File: src/rtl/s7seg_pkg.sv
// s7seg_pkg - shared types and constants for the 7-segment display blocks.
//   SEG_W      : number of segment lines (a..g)
//   seg_t      : segment vector, bit 6 = a .. bit 0 = g, active-high
//   SEG_TABLE  : hex glyphs 0..F
//   SEG_BLANK  : all segments off (before any output polarity inversion)
package s7seg_pkg;

  localparam int SEG_W = 7;

  typedef logic [SEG_W-1:0] seg_t;

  localparam seg_t SEG_TABLE [0:15] = '{
    7'b1111110, 7'b0110000, 7'b1101101, 7'b1111001,
    7'b0110011, 7'b1011011, 7'b1011111, 7'b1110000,
    7'b1111111, 7'b1111011, 7'b1110111, 7'b0011111,
    7'b1001110, 7'b0111101, 7'b1001111, 7'b1000111
  };

  localparam seg_t SEG_BLANK = 7'b0000000;

endpackage

File: src/rtl/s7seg_decode.sv
// s7seg_decode - combinational hex to a..g segment decoder.
// Ports:
//   value : 4-bit digit to display
//   seg   : segment pattern, seg[6]=a .. seg[0]=g, active-high
// Kept standalone so the multi-digit mux driver can reuse it.
module s7seg_decode
  import s7seg_pkg::*;
(
  input  logic [3:0] value,
  output seg_t       seg
);

  assign seg = SEG_TABLE[value];

endmodule

File: src/rtl/s7seg_tick_counter.sv
// s7seg_tick_counter - prescaled single-digit up/down counter driving a
// 7-segment display with a heartbeat decimal point.
// Parameters:
//   TICK_DIV       : clk cycles per tick (2..2^24)
//   MAX_DIGIT      : highest count value (1..15)
//   SEG_ACTIVE_LOW : 1 inverts seg and dp at the output register
// Ports:
//   clk, rst       : fabric clock, asynchronous active-high reset
//   en             : run prescaler (0 freezes prescaler, digit and dp)
//   up_dn          : 1 = count up, 0 = count down
//   load, load_val : synchronous load (clamped to MAX_DIGIT), beats a tick
//   bright         : PWM brightness, only with S7SEG_PWM_DIM_EN defined
//   digit, seg, dp : registered count, segments, heartbeat
//   tick, wrap     : one-cycle pulses when the digit advanced / wrapped
// Optional feature macro: S7SEG_PWM_DIM_EN (adds bright and a 4-bit PWM
// counter that blanks seg/dp when pwm_cnt >= bright).
module s7seg_tick_counter
  import s7seg_pkg::*;
#(
  parameter int TICK_DIV       = 4000000,
  parameter int MAX_DIGIT      = 9,
  parameter int SEG_ACTIVE_LOW = 0
) (
  input  logic       clk,
  input  logic       rst,
  input  logic       en,
  input  logic       up_dn,
  input  logic       load,
  input  logic [3:0] load_val,
`ifdef S7SEG_PWM_DIM_EN
  input  logic [3:0] bright,
`endif
  output logic [3:0] digit,
  output seg_t       seg,
  output logic       dp,
  output logic       tick,
  output logic       wrap
);

  localparam int             PW         = (TICK_DIV > 1) ? $clog2(TICK_DIV) : 1;
  localparam logic [PW-1:0]  PRESC_LAST = PW'(TICK_DIV - 1);
  localparam logic [3:0]     MAX_D      = 4'(MAX_DIGIT);
  localparam logic           DP_POL     = (SEG_ACTIVE_LOW != 0);
  localparam seg_t           SEG_POL    = {SEG_W{DP_POL}};

  logic [PW-1:0] presc_q, presc_d;
  logic [3:0]    digit_q, digit_d;
  logic          hb_q, hb_d;
  seg_t          seg_q, seg_d;
  logic          dp_q, dp_d;
  logic          tick_q, tick_d;
  logic          wrap_q, wrap_d;
  logic          gate;
  seg_t          pattern;

  // Decode the next digit so seg lands on the same edge as digit.
  s7seg_decode u_decode (
    .value (digit_d),
    .seg   (pattern)
  );

`ifdef S7SEG_PWM_DIM_EN
  logic [3:0] pwm_q, pwm_d;

  // Gate on the count that will be current after this edge, so the
  // registered segments track pwm_q with no extra cycle of lag.
  always_comb begin
    pwm_d = pwm_q + 4'd1;
    gate  = (pwm_d < bright);
  end

  always_ff @(posedge clk or posedge rst) begin
    if (rst) pwm_q <= 4'd0;
    else     pwm_q <= pwm_d;
  end
`else
  always_comb gate = 1'b1;
`endif

  always_comb begin
    presc_d = presc_q;
    digit_d = digit_q;
    hb_d    = hb_q;
    tick_d  = 1'b0;
    wrap_d  = 1'b0;
    if (load) begin
      digit_d = (load_val > MAX_D) ? MAX_D : load_val;
      presc_d = '0;
    end else if (en) begin
      if (presc_q == PRESC_LAST) begin
        presc_d = '0;
        hb_d    = ~hb_q;
        tick_d  = 1'b1;
        if (up_dn) begin
          if (digit_q >= MAX_D) begin
            digit_d = 4'd0;
            wrap_d  = 1'b1;
          end else begin
            digit_d = digit_q + 4'd1;
          end
        end else if (digit_q == 4'd0) begin
          digit_d = MAX_D;
          wrap_d  = 1'b1;
        end else begin
          digit_d = digit_q - 4'd1;
        end
      end else begin
        presc_d = presc_q + 1'b1;
      end
    end
    seg_d = (gate ? pattern : SEG_BLANK) ^ SEG_POL;
    dp_d  = (gate & hb_d) ^ DP_POL;
  end

  always_ff @(posedge clk or posedge rst) begin
    if (rst) begin
      presc_q <= '0;
      digit_q <= 4'd0;
      hb_q    <= 1'b0;
      seg_q   <= SEG_TABLE[0] ^ SEG_POL;
      dp_q    <= DP_POL;
      tick_q  <= 1'b0;
      wrap_q  <= 1'b0;
    end else begin
      presc_q <= presc_d;
      digit_q <= digit_d;
      hb_q    <= hb_d;
      seg_q   <= seg_d;
      dp_q    <= dp_d;
      tick_q  <= tick_d;
      wrap_q  <= wrap_d;
    end
  end

  assign digit = digit_q;
  assign seg   = seg_q;
  assign dp    = dp_q;
  assign tick  = tick_q;
  assign wrap  = wrap_q;

endmodule

File: config.mk
export PLATFORM = asap7
export DESIGN_NAME = s7seg_tick_counter
export DESIGN_NICKNAME = d
export VERILOG_FILES = /design/src/rtl/s7seg_pkg.sv /design/src/rtl/s7seg_decode.sv /design/src/rtl/s7seg_tick_counter.sv
export SDC_FILE = /design/constraint.sdc
export NUM_CORES = 1
export LEC_CHECK = 0
export BUFFER_PORTS_ARGS = -buffer_cell BUFx2_ASAP7_75t_R
export CORE_MARGIN = 1.2
export CORE_UTILIZATION = 39
export CORNER = TC
export CTS_CLUSTER_DIAMETER = 25
export DETAILED_ROUTE_END_ITERATION = 10
export HOLD_SLACK_MARGIN = 3.0
export PLACE_DENSITY = 0.67
export SYNTH_ARGS = -nofsm -noshare
export SYNTH_HDL_FRONTEND = slang
export SYNTH_SLANG_ARGS = --single-unit
File: constraint.sdc
# times in ps, capacitances in fF
create_clock -name clk -period 500 [get_ports clk]
set_input_delay 0 -clock clk [delete_from_list [all_inputs] [get_ports clk]]
set_output_delay 0 -clock clk [all_outputs]
set_load 5 [all_outputs]
==> flow_summary.toml, run 1 <==
[power]
power_switching_uw = 57.7
share_clk_of_total_power = 0.318
seq_power_share = 0.404
static-leakage-power_nw = 26.4
swShare = 0.362
max-vdd-ir-drop_mv = 1.11
power_per_cell_area_nw_per_um2 = 4020
intPower_uw = 101
power.share.combinational = 0.278

[job]
max-cap-violations = 0

[timing]
report.final.setup_viol = 0
finalHoldViolCount = 0
tightest_slew_ps = 119
finalSetupTns_ps = 0
clock_skew_ps = 5.45
max_transition_viols_final = 0
minimum_clock_period_ps = 415
maxClockFrequency_ghz = 2.41
unrepaired_setup_endpoints_after_global_routing = "no"
final_min_period_over_clock_period = 0.831
worst_slew_margin_rel = 0.627

[drt]
top_layer_used = "M5"
wl_m4_um = 48
drt_iter0_drc = 135
vias_per_cell = 6.45
drt_drc_violations_left = 0
postRouteWirelength_um = 594
m2_length_um = 239
dr_total_vias = 2399
routedWlPerCell_um = 1.60
detailed_router_iteration_count_before_antenna_repair = 4
m3WireLength_um = 289
detail-route-antenna-nets = 0

[place]
dpl.hpwl_um = 440
buffer_ports.inserted = 22
place.gp.congestion = 0.565
dpl.cell_count = 356

[yosys]
synth_cell_type_count = 37
synthesis.instances = 239
synth-async-reset-ratio = 1.00
synthesis.area_per_instance_sq_um = 0.141
ys_ff_latch = 36
synth_ff_type = "DFFASRHQNx1"
synth-warning-count = 1
synth_sequential_area_ratio = 0.404
mappedNetlistArea_sq_um = 33.7

[setup_path]
crit_family = "simple AND/OR/NAND/NOR gates"
setup.worst_path.start = "presc_q[0]$_DFFE_PP0P_"
r2r-start = "presc_q[0]$_DFFE_PP0P_"
register_to_register_path_setup_slack_ps = 85
critical_path.cell_chain = "OR4x1 > OR3x1 > OR5x1 > OA31x2 > OAI21x1 > INVx2 > OR4x1 > OA211x2"
endpoint_type_of_the_worst_setup_path = "flop"
end_point_of_the_critical_path = "seg[6]$_DFF_PP1_"
timing.critical_path.slowest_stage_cell = "DFFASRHQNx1"
setup.worst_path.class = "reg -> reg"
reg2reg_to = "seg[6]$_DFF_PP1_"
critical_path.startpoint_type = "flop"
worst-path-buf-inv = 1
cpMostUsedCell = "OR4x1"
crit_path_max_fanout = 13
worst-r2r-cell-count = 8
critical-path-max-stage-delay_ps = 84
crit_cells = 8
arrival_ps = 465
critPathRequiredTime_ps = 549

[floorplan]
num_io_pins = 23
floorplan.initialDensity = 0.410
area_enclosed_by_the_die_boundary_sq_um = 137
horizontal_die_dimension_um = 11.7
core_area_sq_um = 82.3
num_rows = 33
die_y_um = 11.7

[global_routing]
overflow = 0
grt_use_total = 0.0534
grt_start_max_net_pins = 37
vias_in_the_first_global_route = 2069
grt_pass1_wl_um = 969

[worst_hold_path]
worstHoldPathType = "in -> reg"
hold_path_cell_cnt = 3

[clock_network]
cts_tree = "done"
h-tree-depth = 2
cts_made_buffers = 5
clockRootBuffer = "BUFx2"
clkSinkCount = 36
clk_latency_ps = 52
clkTransAtPathRegs_ps = 32
clock_tree.buffer_depth = 2

[finish]
seqCellArea_sq_um = 13.6
share_of_layout_cells_above_drive_strength_1 = 0.310
flow.area_growth_from_synthesis_pct = 17.4
most_frequent_cells_in_the_layout = "36 x BUFx2, 36 x DFFASRHQNx1, 36 x TIEHIx1, 32 x INVx1, 19 x OR3x1"
combined_area_of_the_multi_input_logic_cells_sq_um = 17.6
total_nets_final = 315
fin_cells = 372
insertedDiodeCount = 0
filler_cell_count = 427

[run_status]
run_status = "finished, final reports clean"
## how the worst min path moves through the flow
stage | slack [ps] | start | end
6_report | 6 | load | tick$_DFF_PP0_
5_1_grt | 5 | load | tick$_DFF_PP0_
4_1_cts | 6 | load | tick$_DFF_PP0_
3_5_place_dp | 37 | load | presc_q[3]$_DFFE_PP0P_
3_3_place_gp | 36 | load | presc_q[3]$_DFFE_PP0P_
2_1_floorplan | 16 | en | presc_q[3]$_DFFE_PP0P_
## per-stage QoR
step                      power [mW]  area, sq um  utilization  setup WS, ps  hold WS, ps
after global placement         0.109         38.2        0.465          95.2         35.6
after detailed placement       0.110         38.2        0.465          89.6         37.2
final                          0.159         39.6        0.481          84.5         6.45
after floorplan                0.102         35.3            -           109         16.0
after global routing           0.165         39.6        0.481          72.6         5.32
after CTS                      0.160         39.6        0.481          87.5         6.45
## cell type report
type	count	area share
Tap cell	66	0.0486
Inverter	36	0.0431
Clock buffer	7	0.0180
Timing Repair Buffer	33	0.0615
Multi-Input combinational cell	158	0.445
Sequential cell	36	0.344
Tie cell	36	0.0397
## power by group through the flow
stage | sequential [mW] | combinational [mW] | clock, mW
final | 0.0643 | 0.0443 | 0.0507
after global routing | 0.0646 | 0.0466 | 0.0542
after floorplan | 0.0641 | 0.0378 | 0
after detailed placement | 0.0663 | 0.0433 | 0
after CTS | 0.0643 | 0.0445 | 0.0517
after global placement | 0.0662 | 0.0431 | 0
## synthesized netlist by cell type, types with 2 or more instances
| cell type | n | area share |
|---|---|---|
| AND2x2 | 15 | 0.039 |
| AND3x1 | 16 | 0.041 |
| AND4x1 | 9 | 0.027 |
| AND5x1 | 3 | 0.010 |
| AO21x1 | 7 | 0.018 |
| AO31x2 | 3 | 0.021 |
| AOI211x1 | 2 | 0.010 |
| AOI221x1 | 3 | 0.018 |
| BUFx2 | 6 | 0.013 |
| BUFx6f | 2 | 0.0086 |
| DFFASRHQNx1 | 36 | 0.40 |
| INVx1 | 32 | 0.041 |
| INVx3 | 2 | 0.0043 |
| NAND2x1 | 10 | 0.026 |
| NOR2x1 | 5 | 0.013 |
| NOR2x2 | 2 | 0.0086 |
| NOR3x1 | 3 | 0.014 |
| OA211x2 | 4 | 0.014 |
| OA21x2 | 8 | 0.024 |
| OA22x2 | 2 | 0.0086 |
| OA31x2 | 2 | 0.013 |
| OAI21x1 | 7 | 0.024 |
| OR2x2 | 2 | 0.0052 |
| OR3x1 | 19 | 0.049 |
| OR4x1 | 14 | 0.042 |
| OR5x1 | 4 | 0.014 |
| XNOR2x2 | 6 | 0.029 |
| XOR2x2 | 6 | 0.029 |
## worst reg2reg max path, stage by stage (launching register included)
cell,delay (ps)
DFFASRHQNx1,84
OR4x1,55
OR3x1,38
OR5x1,67
OA31x2,31
OAI21x1,27
INVx2,33
OR4x1,44
OA211x2,35
## what timing repair did
item	4_1_cts	5_1_grt
hold buffers	9	0
setup endpoints to repair	0	0
hold endpoints to repair	42	0
resized for setup	0	0
setup buffers	0	0
## registers in the layout, indices dropped and copies added, names as in the netlist
name	flops
presc_q	22
seg	7
digit	4
dp	1
tick	1
wrap	1
## cell families after synthesis
family,count (synthesis),synth area share
flip-flops,36,0.404
XOR/XNOR,13,0.0622
other,1,0.00130
AND/OR/NAND/NOR,103,0.293
buffers and inverters,44,0.0722
AO/OA/AOI/OAI,42,0.166
## per-layer routing
metal | track usage | vias to the layer above
M2 | 0.127 | 1325
M7 | 0 | -
M4 | 0.0164 | 20
M1 | - | 939
M5 | 0.0169 | 0
M3 | 0.101 | 115
M6 | 0 | 0
Note: power is estimated with default switching activity, not from simulation.
==> run 2, diff against run 1 <==
- clock period: 500 -> 390 ps (I/O delays scaled with it)
==> flow_summary.toml, run 2 (synthesis results as in run 1) <==
[clock_network]
clkTransAtPathRegs_ps = 33
clockRootBuffer = "BUFx2"
cts_tree = "done"
clkSinkCount = 36
cts_made_buffers = 5
post_cts_resized = 0
clock_tree.buffer_depth = 2
clk_latency_ps = 53
h-tree-depth = 2

[global_routing]
grt_start_max_net_pins = 25
overflow = 0
vias_in_the_first_global_route = 2231
grt_pass1_wl_um = 1040
grt_use_total = 0.0573

[finish]
most_frequent_cells_in_the_layout = "36 x BUFx2, 36 x DFFASRHQNx1, 36 x TIEHIx1, 32 x INVx1, 22 x BUFx3"
number_of_flip_flops_in_the_largest_register = 22
seqCellArea_sq_um = 13.6
combined_area_of_the_multi_input_logic_cells_sq_um = 17.6
final_core_util = 0.502
flow.area_growth_from_synthesis_pct = 22.4
insertedDiodeCount = 0
filler_cell_count = 441
top_register = "presc_q"
total_nets_final = 335
share_of_layout_cells_above_drive_strength_1 = 0.353

[drt]
drt_drc_violations_left = 0
detailed_router_iteration_count_before_antenna_repair = 2
postRouteWirelength_um = 627
drt_iter0_drc = 75
detail-route-antenna-nets = 0
dr_total_vias = 2521
routedWlPerCell_um = 1.60
vias_per_cell = 6.43

[power]
static-leakage-power_nw = 29.7
power.share.combinational = 0.304
share_clk_of_total_power = 0.302
swShare = 0.375
power_switching_uw = 76.9
max-vdd-ir-drop_mv = 1.86
intPower_uw = 128
seq_power_share = 0.394
power_per_cell_area_nw_per_um2 = 4960

[place]
post-place-ws_ps = 12.0
dpl.hpwl_um = 471
buffer_ports.inserted = 22
place.gp.congestion = 0.560

[worst_hold_path]
worstHoldPathType = "in -> async"

[job]
max-cap-violations = 0

[setup_path]
endpoint_type_of_the_worst_setup_path = "flop"
setup.worst_path.class = "reg -> reg"
arrival_ps = 432
critical_path.startpoint_type = "flop"
critPathRequiredTime_ps = 441
register_to_register_path_setup_slack_ps = 9
crit_path_max_fanout = 13

[floorplan]
area_enclosed_by_the_die_boundary_sq_um = 137
horizontal_die_dimension_um = 11.7
num_io_pins = 23
core_area_sq_um = 82.3
num_rows = 33
die_y_um = 11.7
floorplan.initialDensity = 0.410

[timing]
report.final.setup_viol = 0
minimum_clock_period_ps = 381
finalSetupTns_ps = 0
worst_slack_ps = 9.40
unrepaired_setup_endpoints_after_global_routing = "no"
clock_skew_ps = 5.80
worst_slew_margin_rel = 0.573
final_min_period_over_clock_period = 0.976
max_transition_viols_final = 0
tightest_slew_ps = 137
finalHoldViolCount = 0
maxClockFrequency_ghz = 2.63

[run_status]
run_status = "finished, final reports clean"
run 2: final cells by class:
cell class | instances | area share
Sequential cell | 36 | 0.330
Inverter | 36 | 0.0413
Multi-Input combinational cell | 158 | 0.426
Tap cell | 66 | 0.0466
Tie cell | 36 | 0.0381
Clock inverter | 1 | 0.00212
Timing Repair Buffer | 53 | 0.101
Clock buffer | 6 | 0.0138
run 2: power by group through the flow:
stage	Clock [mW]	Sequential [mW]	Combinational [mW]
2_1_floorplan	0	0.0822	0.0485
3_3_place_gp	0	0.0831	0.0600
3_5_place_dp	0	0.0832	0.0600
4_1_cts	0.0634	0.0806	0.0618
5_1_grt	0.0659	0.0809	0.0654
6_report	0.0619	0.0806	0.0622
run 2: final timing paths:
| path | from | endpoint | cells past startpoint |
|---|---|---|---|
| worst max-delay path | presc_q[3]$_DFFE_PP0P_ | seg[6]$_DFF_PP1_ | 8 |
| worst min-delay path | rst | presc_q[1]$_DFFE_PP0P_ | 4 |
| worst max register to register | presc_q[3]$_DFFE_PP0P_ | seg[6]$_DFF_PP1_ | 8 |
| worst min register to register | presc_q[10]$_DFFE_PP0P_ | presc_q[11]$_DFFE_PP0P_ | 2 |
| max in group asynchronous | rst | presc_q[16]$_DFFE_PP0P_ | 5 |
| min in group clk | load_val[1] | digit[1]$_DFF_PP0_ | 5 |
run 2: layer usage:
layer / global-route usage / routed length [um] / vias up
M7: 0 / 0 / -
M3: 0.114 / 313 / 129
M4: 0.0173 / 57 / 17
M5: 0.0166 / 17 / 0
M1: - / - / 979
M6: 0 / 0 / 0
M2: 0.131 / 239 / 1396
run 2: through the flow:
stage          instances  instance area (sq um)  total power, mW  hold slack, ps
6_report             392                   41.3            0.205            4.65
5_1_grt              392                   41.3            0.212            3.04
4_1_cts              390                   41.1            0.206            3.34
3_5_place_dp         374                   39.8            0.143            32.3
3_3_place_gp         374                   39.8            0.143            32.3
2_1_floorplan        274                   35.3            0.131            16.0
run 2: critical path: stages (launching register included):
cell         delay (ps)
DFFASRHQNx1          71
OR4x1                53
OR3x1                39
OR5x1                63
OA31x2               31
OAI21x1              17
INVx2                26
OR4x1                41
OA211x2              35
run 2: timing repair:
item	CTS	global route
hold buffers	9	0
endpoints found under the setup margin	0	2
endpoints found under the hold margin	21	0
setup buffers	0	2
==> run 3, diff against run 2 <==
- CORE_UTILIZATION: 39 -> 52
- PLACE_DENSITY: 0.67 -> 0.82
==> flow_summary.toml, run 3 (synthesis results as in run 1) <==
[run_status]
run_status = "finished, final reports clean"

[timing]
unrepaired_setup_endpoints_after_global_routing = "no"
final_min_period_over_clock_period = 0.966
clock_skew_ps = 5.35
worst_slack_ps = 13.2
finalSetupTns_ps = 0
report.final.setup_viol = 0
finalHoldViolCount = 0
worst_slew_margin_rel = 0.730
max_transition_viols_final = 0
minimum_clock_period_ps = 377
maxClockFrequency_ghz = 2.65
tightest_slew_ps = 86.3

[power]
intPower_uw = 129
swShare = 0.381
max-vdd-ir-drop_mv = 1.42
seq_power_share = 0.387
power_per_cell_area_nw_per_um2 = 5040
power.share.combinational = 0.300
power_switching_uw = 79.4
share_clk_of_total_power = 0.313
static-leakage-power_nw = 30.0

[setup_path]
arrival_ps = 415
critical_path.startpoint_type = "flop"
crit_path_max_fanout = 4
worst-r2r-cell-count = 7
critical-path-max-stage-delay_ps = 67
critical_path.cell_chain = "OR4x1 > OR3x1 > OR5x1 > OR4x1 > OR3x1 > XOR2x2 > AND2x2"
timing.critical_path.slowest_stage_cell = "DFFASRHQNx1"
endpoint_type_of_the_worst_setup_path = "flop"
setup.worst_path.class = "reg -> reg"
critPathRequiredTime_ps = 428

[finish]
filler_cell_count = 338
total_nets_final = 338
final_common_cell = "BUFx2"
insertedDiodeCount = 0
flow.area_growth_from_synthesis_pct = 22.6
number_of_flip_flops_in_the_largest_register = 22
most_frequent_cells_in_the_layout = "39 x BUFx2, 36 x DFFASRHQNx1, 36 x TIEHIx1, 32 x INVx1, 22 x BUFx3"
top_register = "presc_q"
share_of_layout_cells_above_drive_strength_1 = 0.361

[worst_hold_path]
hold_path_cell_cnt = 5
worstHoldPathType = "in -> reg"

[drt]
vias_per_cell = 6.50
detail-route-antenna-nets = 0
drt_iter0_drc = 67
postRouteWirelength_um = 624
wl_m4_um = 47
detailed_router_iteration_count_before_antenna_repair = 4
drt_drc_violations_left = 0
m3WireLength_um = 327
dr_total_vias = 2522
routedWlPerCell_um = 1.61
m2_length_um = 230

[clock_network]
clock_tree.buffer_depth = 2
h-tree-depth = 2
clkSinkCount = 36
cts_tree = "done"
clkTransAtPathRegs_ps = 38
clockRootBuffer = "BUFx2"
cts_made_buffers = 5
clk_latency_ps = 54

[global_routing]
m3_usage = 0.150
grt_start_max_net_pins = 26
m4_usage = 0.0164
grt_pass1_wl_um = 1040
busiest_layer = "M2"
grt_util_m2 = 0.160
overflow = 0
vias_in_the_first_global_route = 2274
grt_use_total = 0.0718

[floorplan]
num_rows = 29
num_io_pins = 23
area_enclosed_by_the_die_boundary_sq_um = 109
core_area_sq_um = 62.6
horizontal_die_dimension_um = 10.5
die_y_um = 10.5
floorplan.initialDensity = 0.539

[job]
max-cap-violations = 0

[place]
dpl.hpwl_um = 468
buffer_ports.inserted = 22
place.gp.congestion = 0.554
post-place-ws_ps = 14.2
run 3: layout make-up:
class | count | area [sq um] | area share
tie cells | 36 | 1.57 | 0.0381
well taps | 58 | 1.69 | 0.0409
clock inverters | 2 | 0.160 | 0.00388
clock buffers | 6 | 0.569 | 0.0137
multi-input cells | 158 | 17.6 | 0.426
repair buffers | 56 | 4.40 | 0.106
inverters | 36 | 1.71 | 0.0412
flip-flops and latches | 36 | 13.6 | 0.330
run 3: critical path, delay by kind of cell (launching register included):
| kind | cells | cell delay (ps) |
|---|---|---|
| flops | 1 | 67 |
| xor+xnor | 1 | 34 |
| simple gates | 6 | 258 |
run 3: per-stage QoR:
stage                     power, mW   util  cells  hold WS [ps]  cell area [sq um]
final                         0.208  0.661    388          5.14               41.4
after global routing          0.215  0.661    388          4.46               41.4
after CTS                     0.209  0.657    385          3.78               41.1
after detailed placement      0.143  0.631    365          31.6               39.5
after global placement        0.143  0.631    365          29.7               39.5
after floorplan               0.131      -    274          16.0               35.3
run 3: what timing repair did:
item / 4_1_cts / 5_1_grt
endpoints found under the setup margin: 0 / 3
setup buffers: 0 / 3
hold buffers: 12 / 0
gates resized for setup: 0 / 0
hold endpoints to repair: 21 / 0
run 3: metal layers:
metal	vias up	share of wire
M1	986	-
M2	1375	0.37
M3	143	0.52
M4	18	0.075
M5	0	0.029
M6	0	0
M7	-	0
run 3: final timing paths:
| path | slack, ps | endpoint | from |
|---|---|---|---|
| hold / removal | 5 | digit[1]$_DFF_PP0_ | load_val[1] |
| max in group asynchronous | 290 | presc_q[21]$_DFFE_PP0P_ | rst |
| setup / recovery | 13 | presc_q[20]$_DFFE_PP0P_ | presc_q[3]$_DFFE_PP0P_ |
| hold reg to reg | 77 | presc_q[5]$_DFFE_PP0P_ | presc_q[5]$_DFFE_PP0P_ |
| min in group asynchronous | 14 | seg[1]$_DFF_PP1_ | rst |
| setup reg to reg | 13 | presc_q[20]$_DFFE_PP0P_ | presc_q[3]$_DFFE_PP0P_ |
run 3: power groups by stage:
stage / clock [mW] / combinational [mW] / sequential (mW)
after CTS: 0.0661 / 0.0620 / 0.0805
after global routing: 0.0686 / 0.0657 / 0.0808
after floorplan: 0 / 0.0485 / 0.0822
after detailed placement: 0 / 0.0600 / 0.0831
final: 0.0653 / 0.0626 / 0.0806
after global placement: 0 / 0.0595 / 0.0831
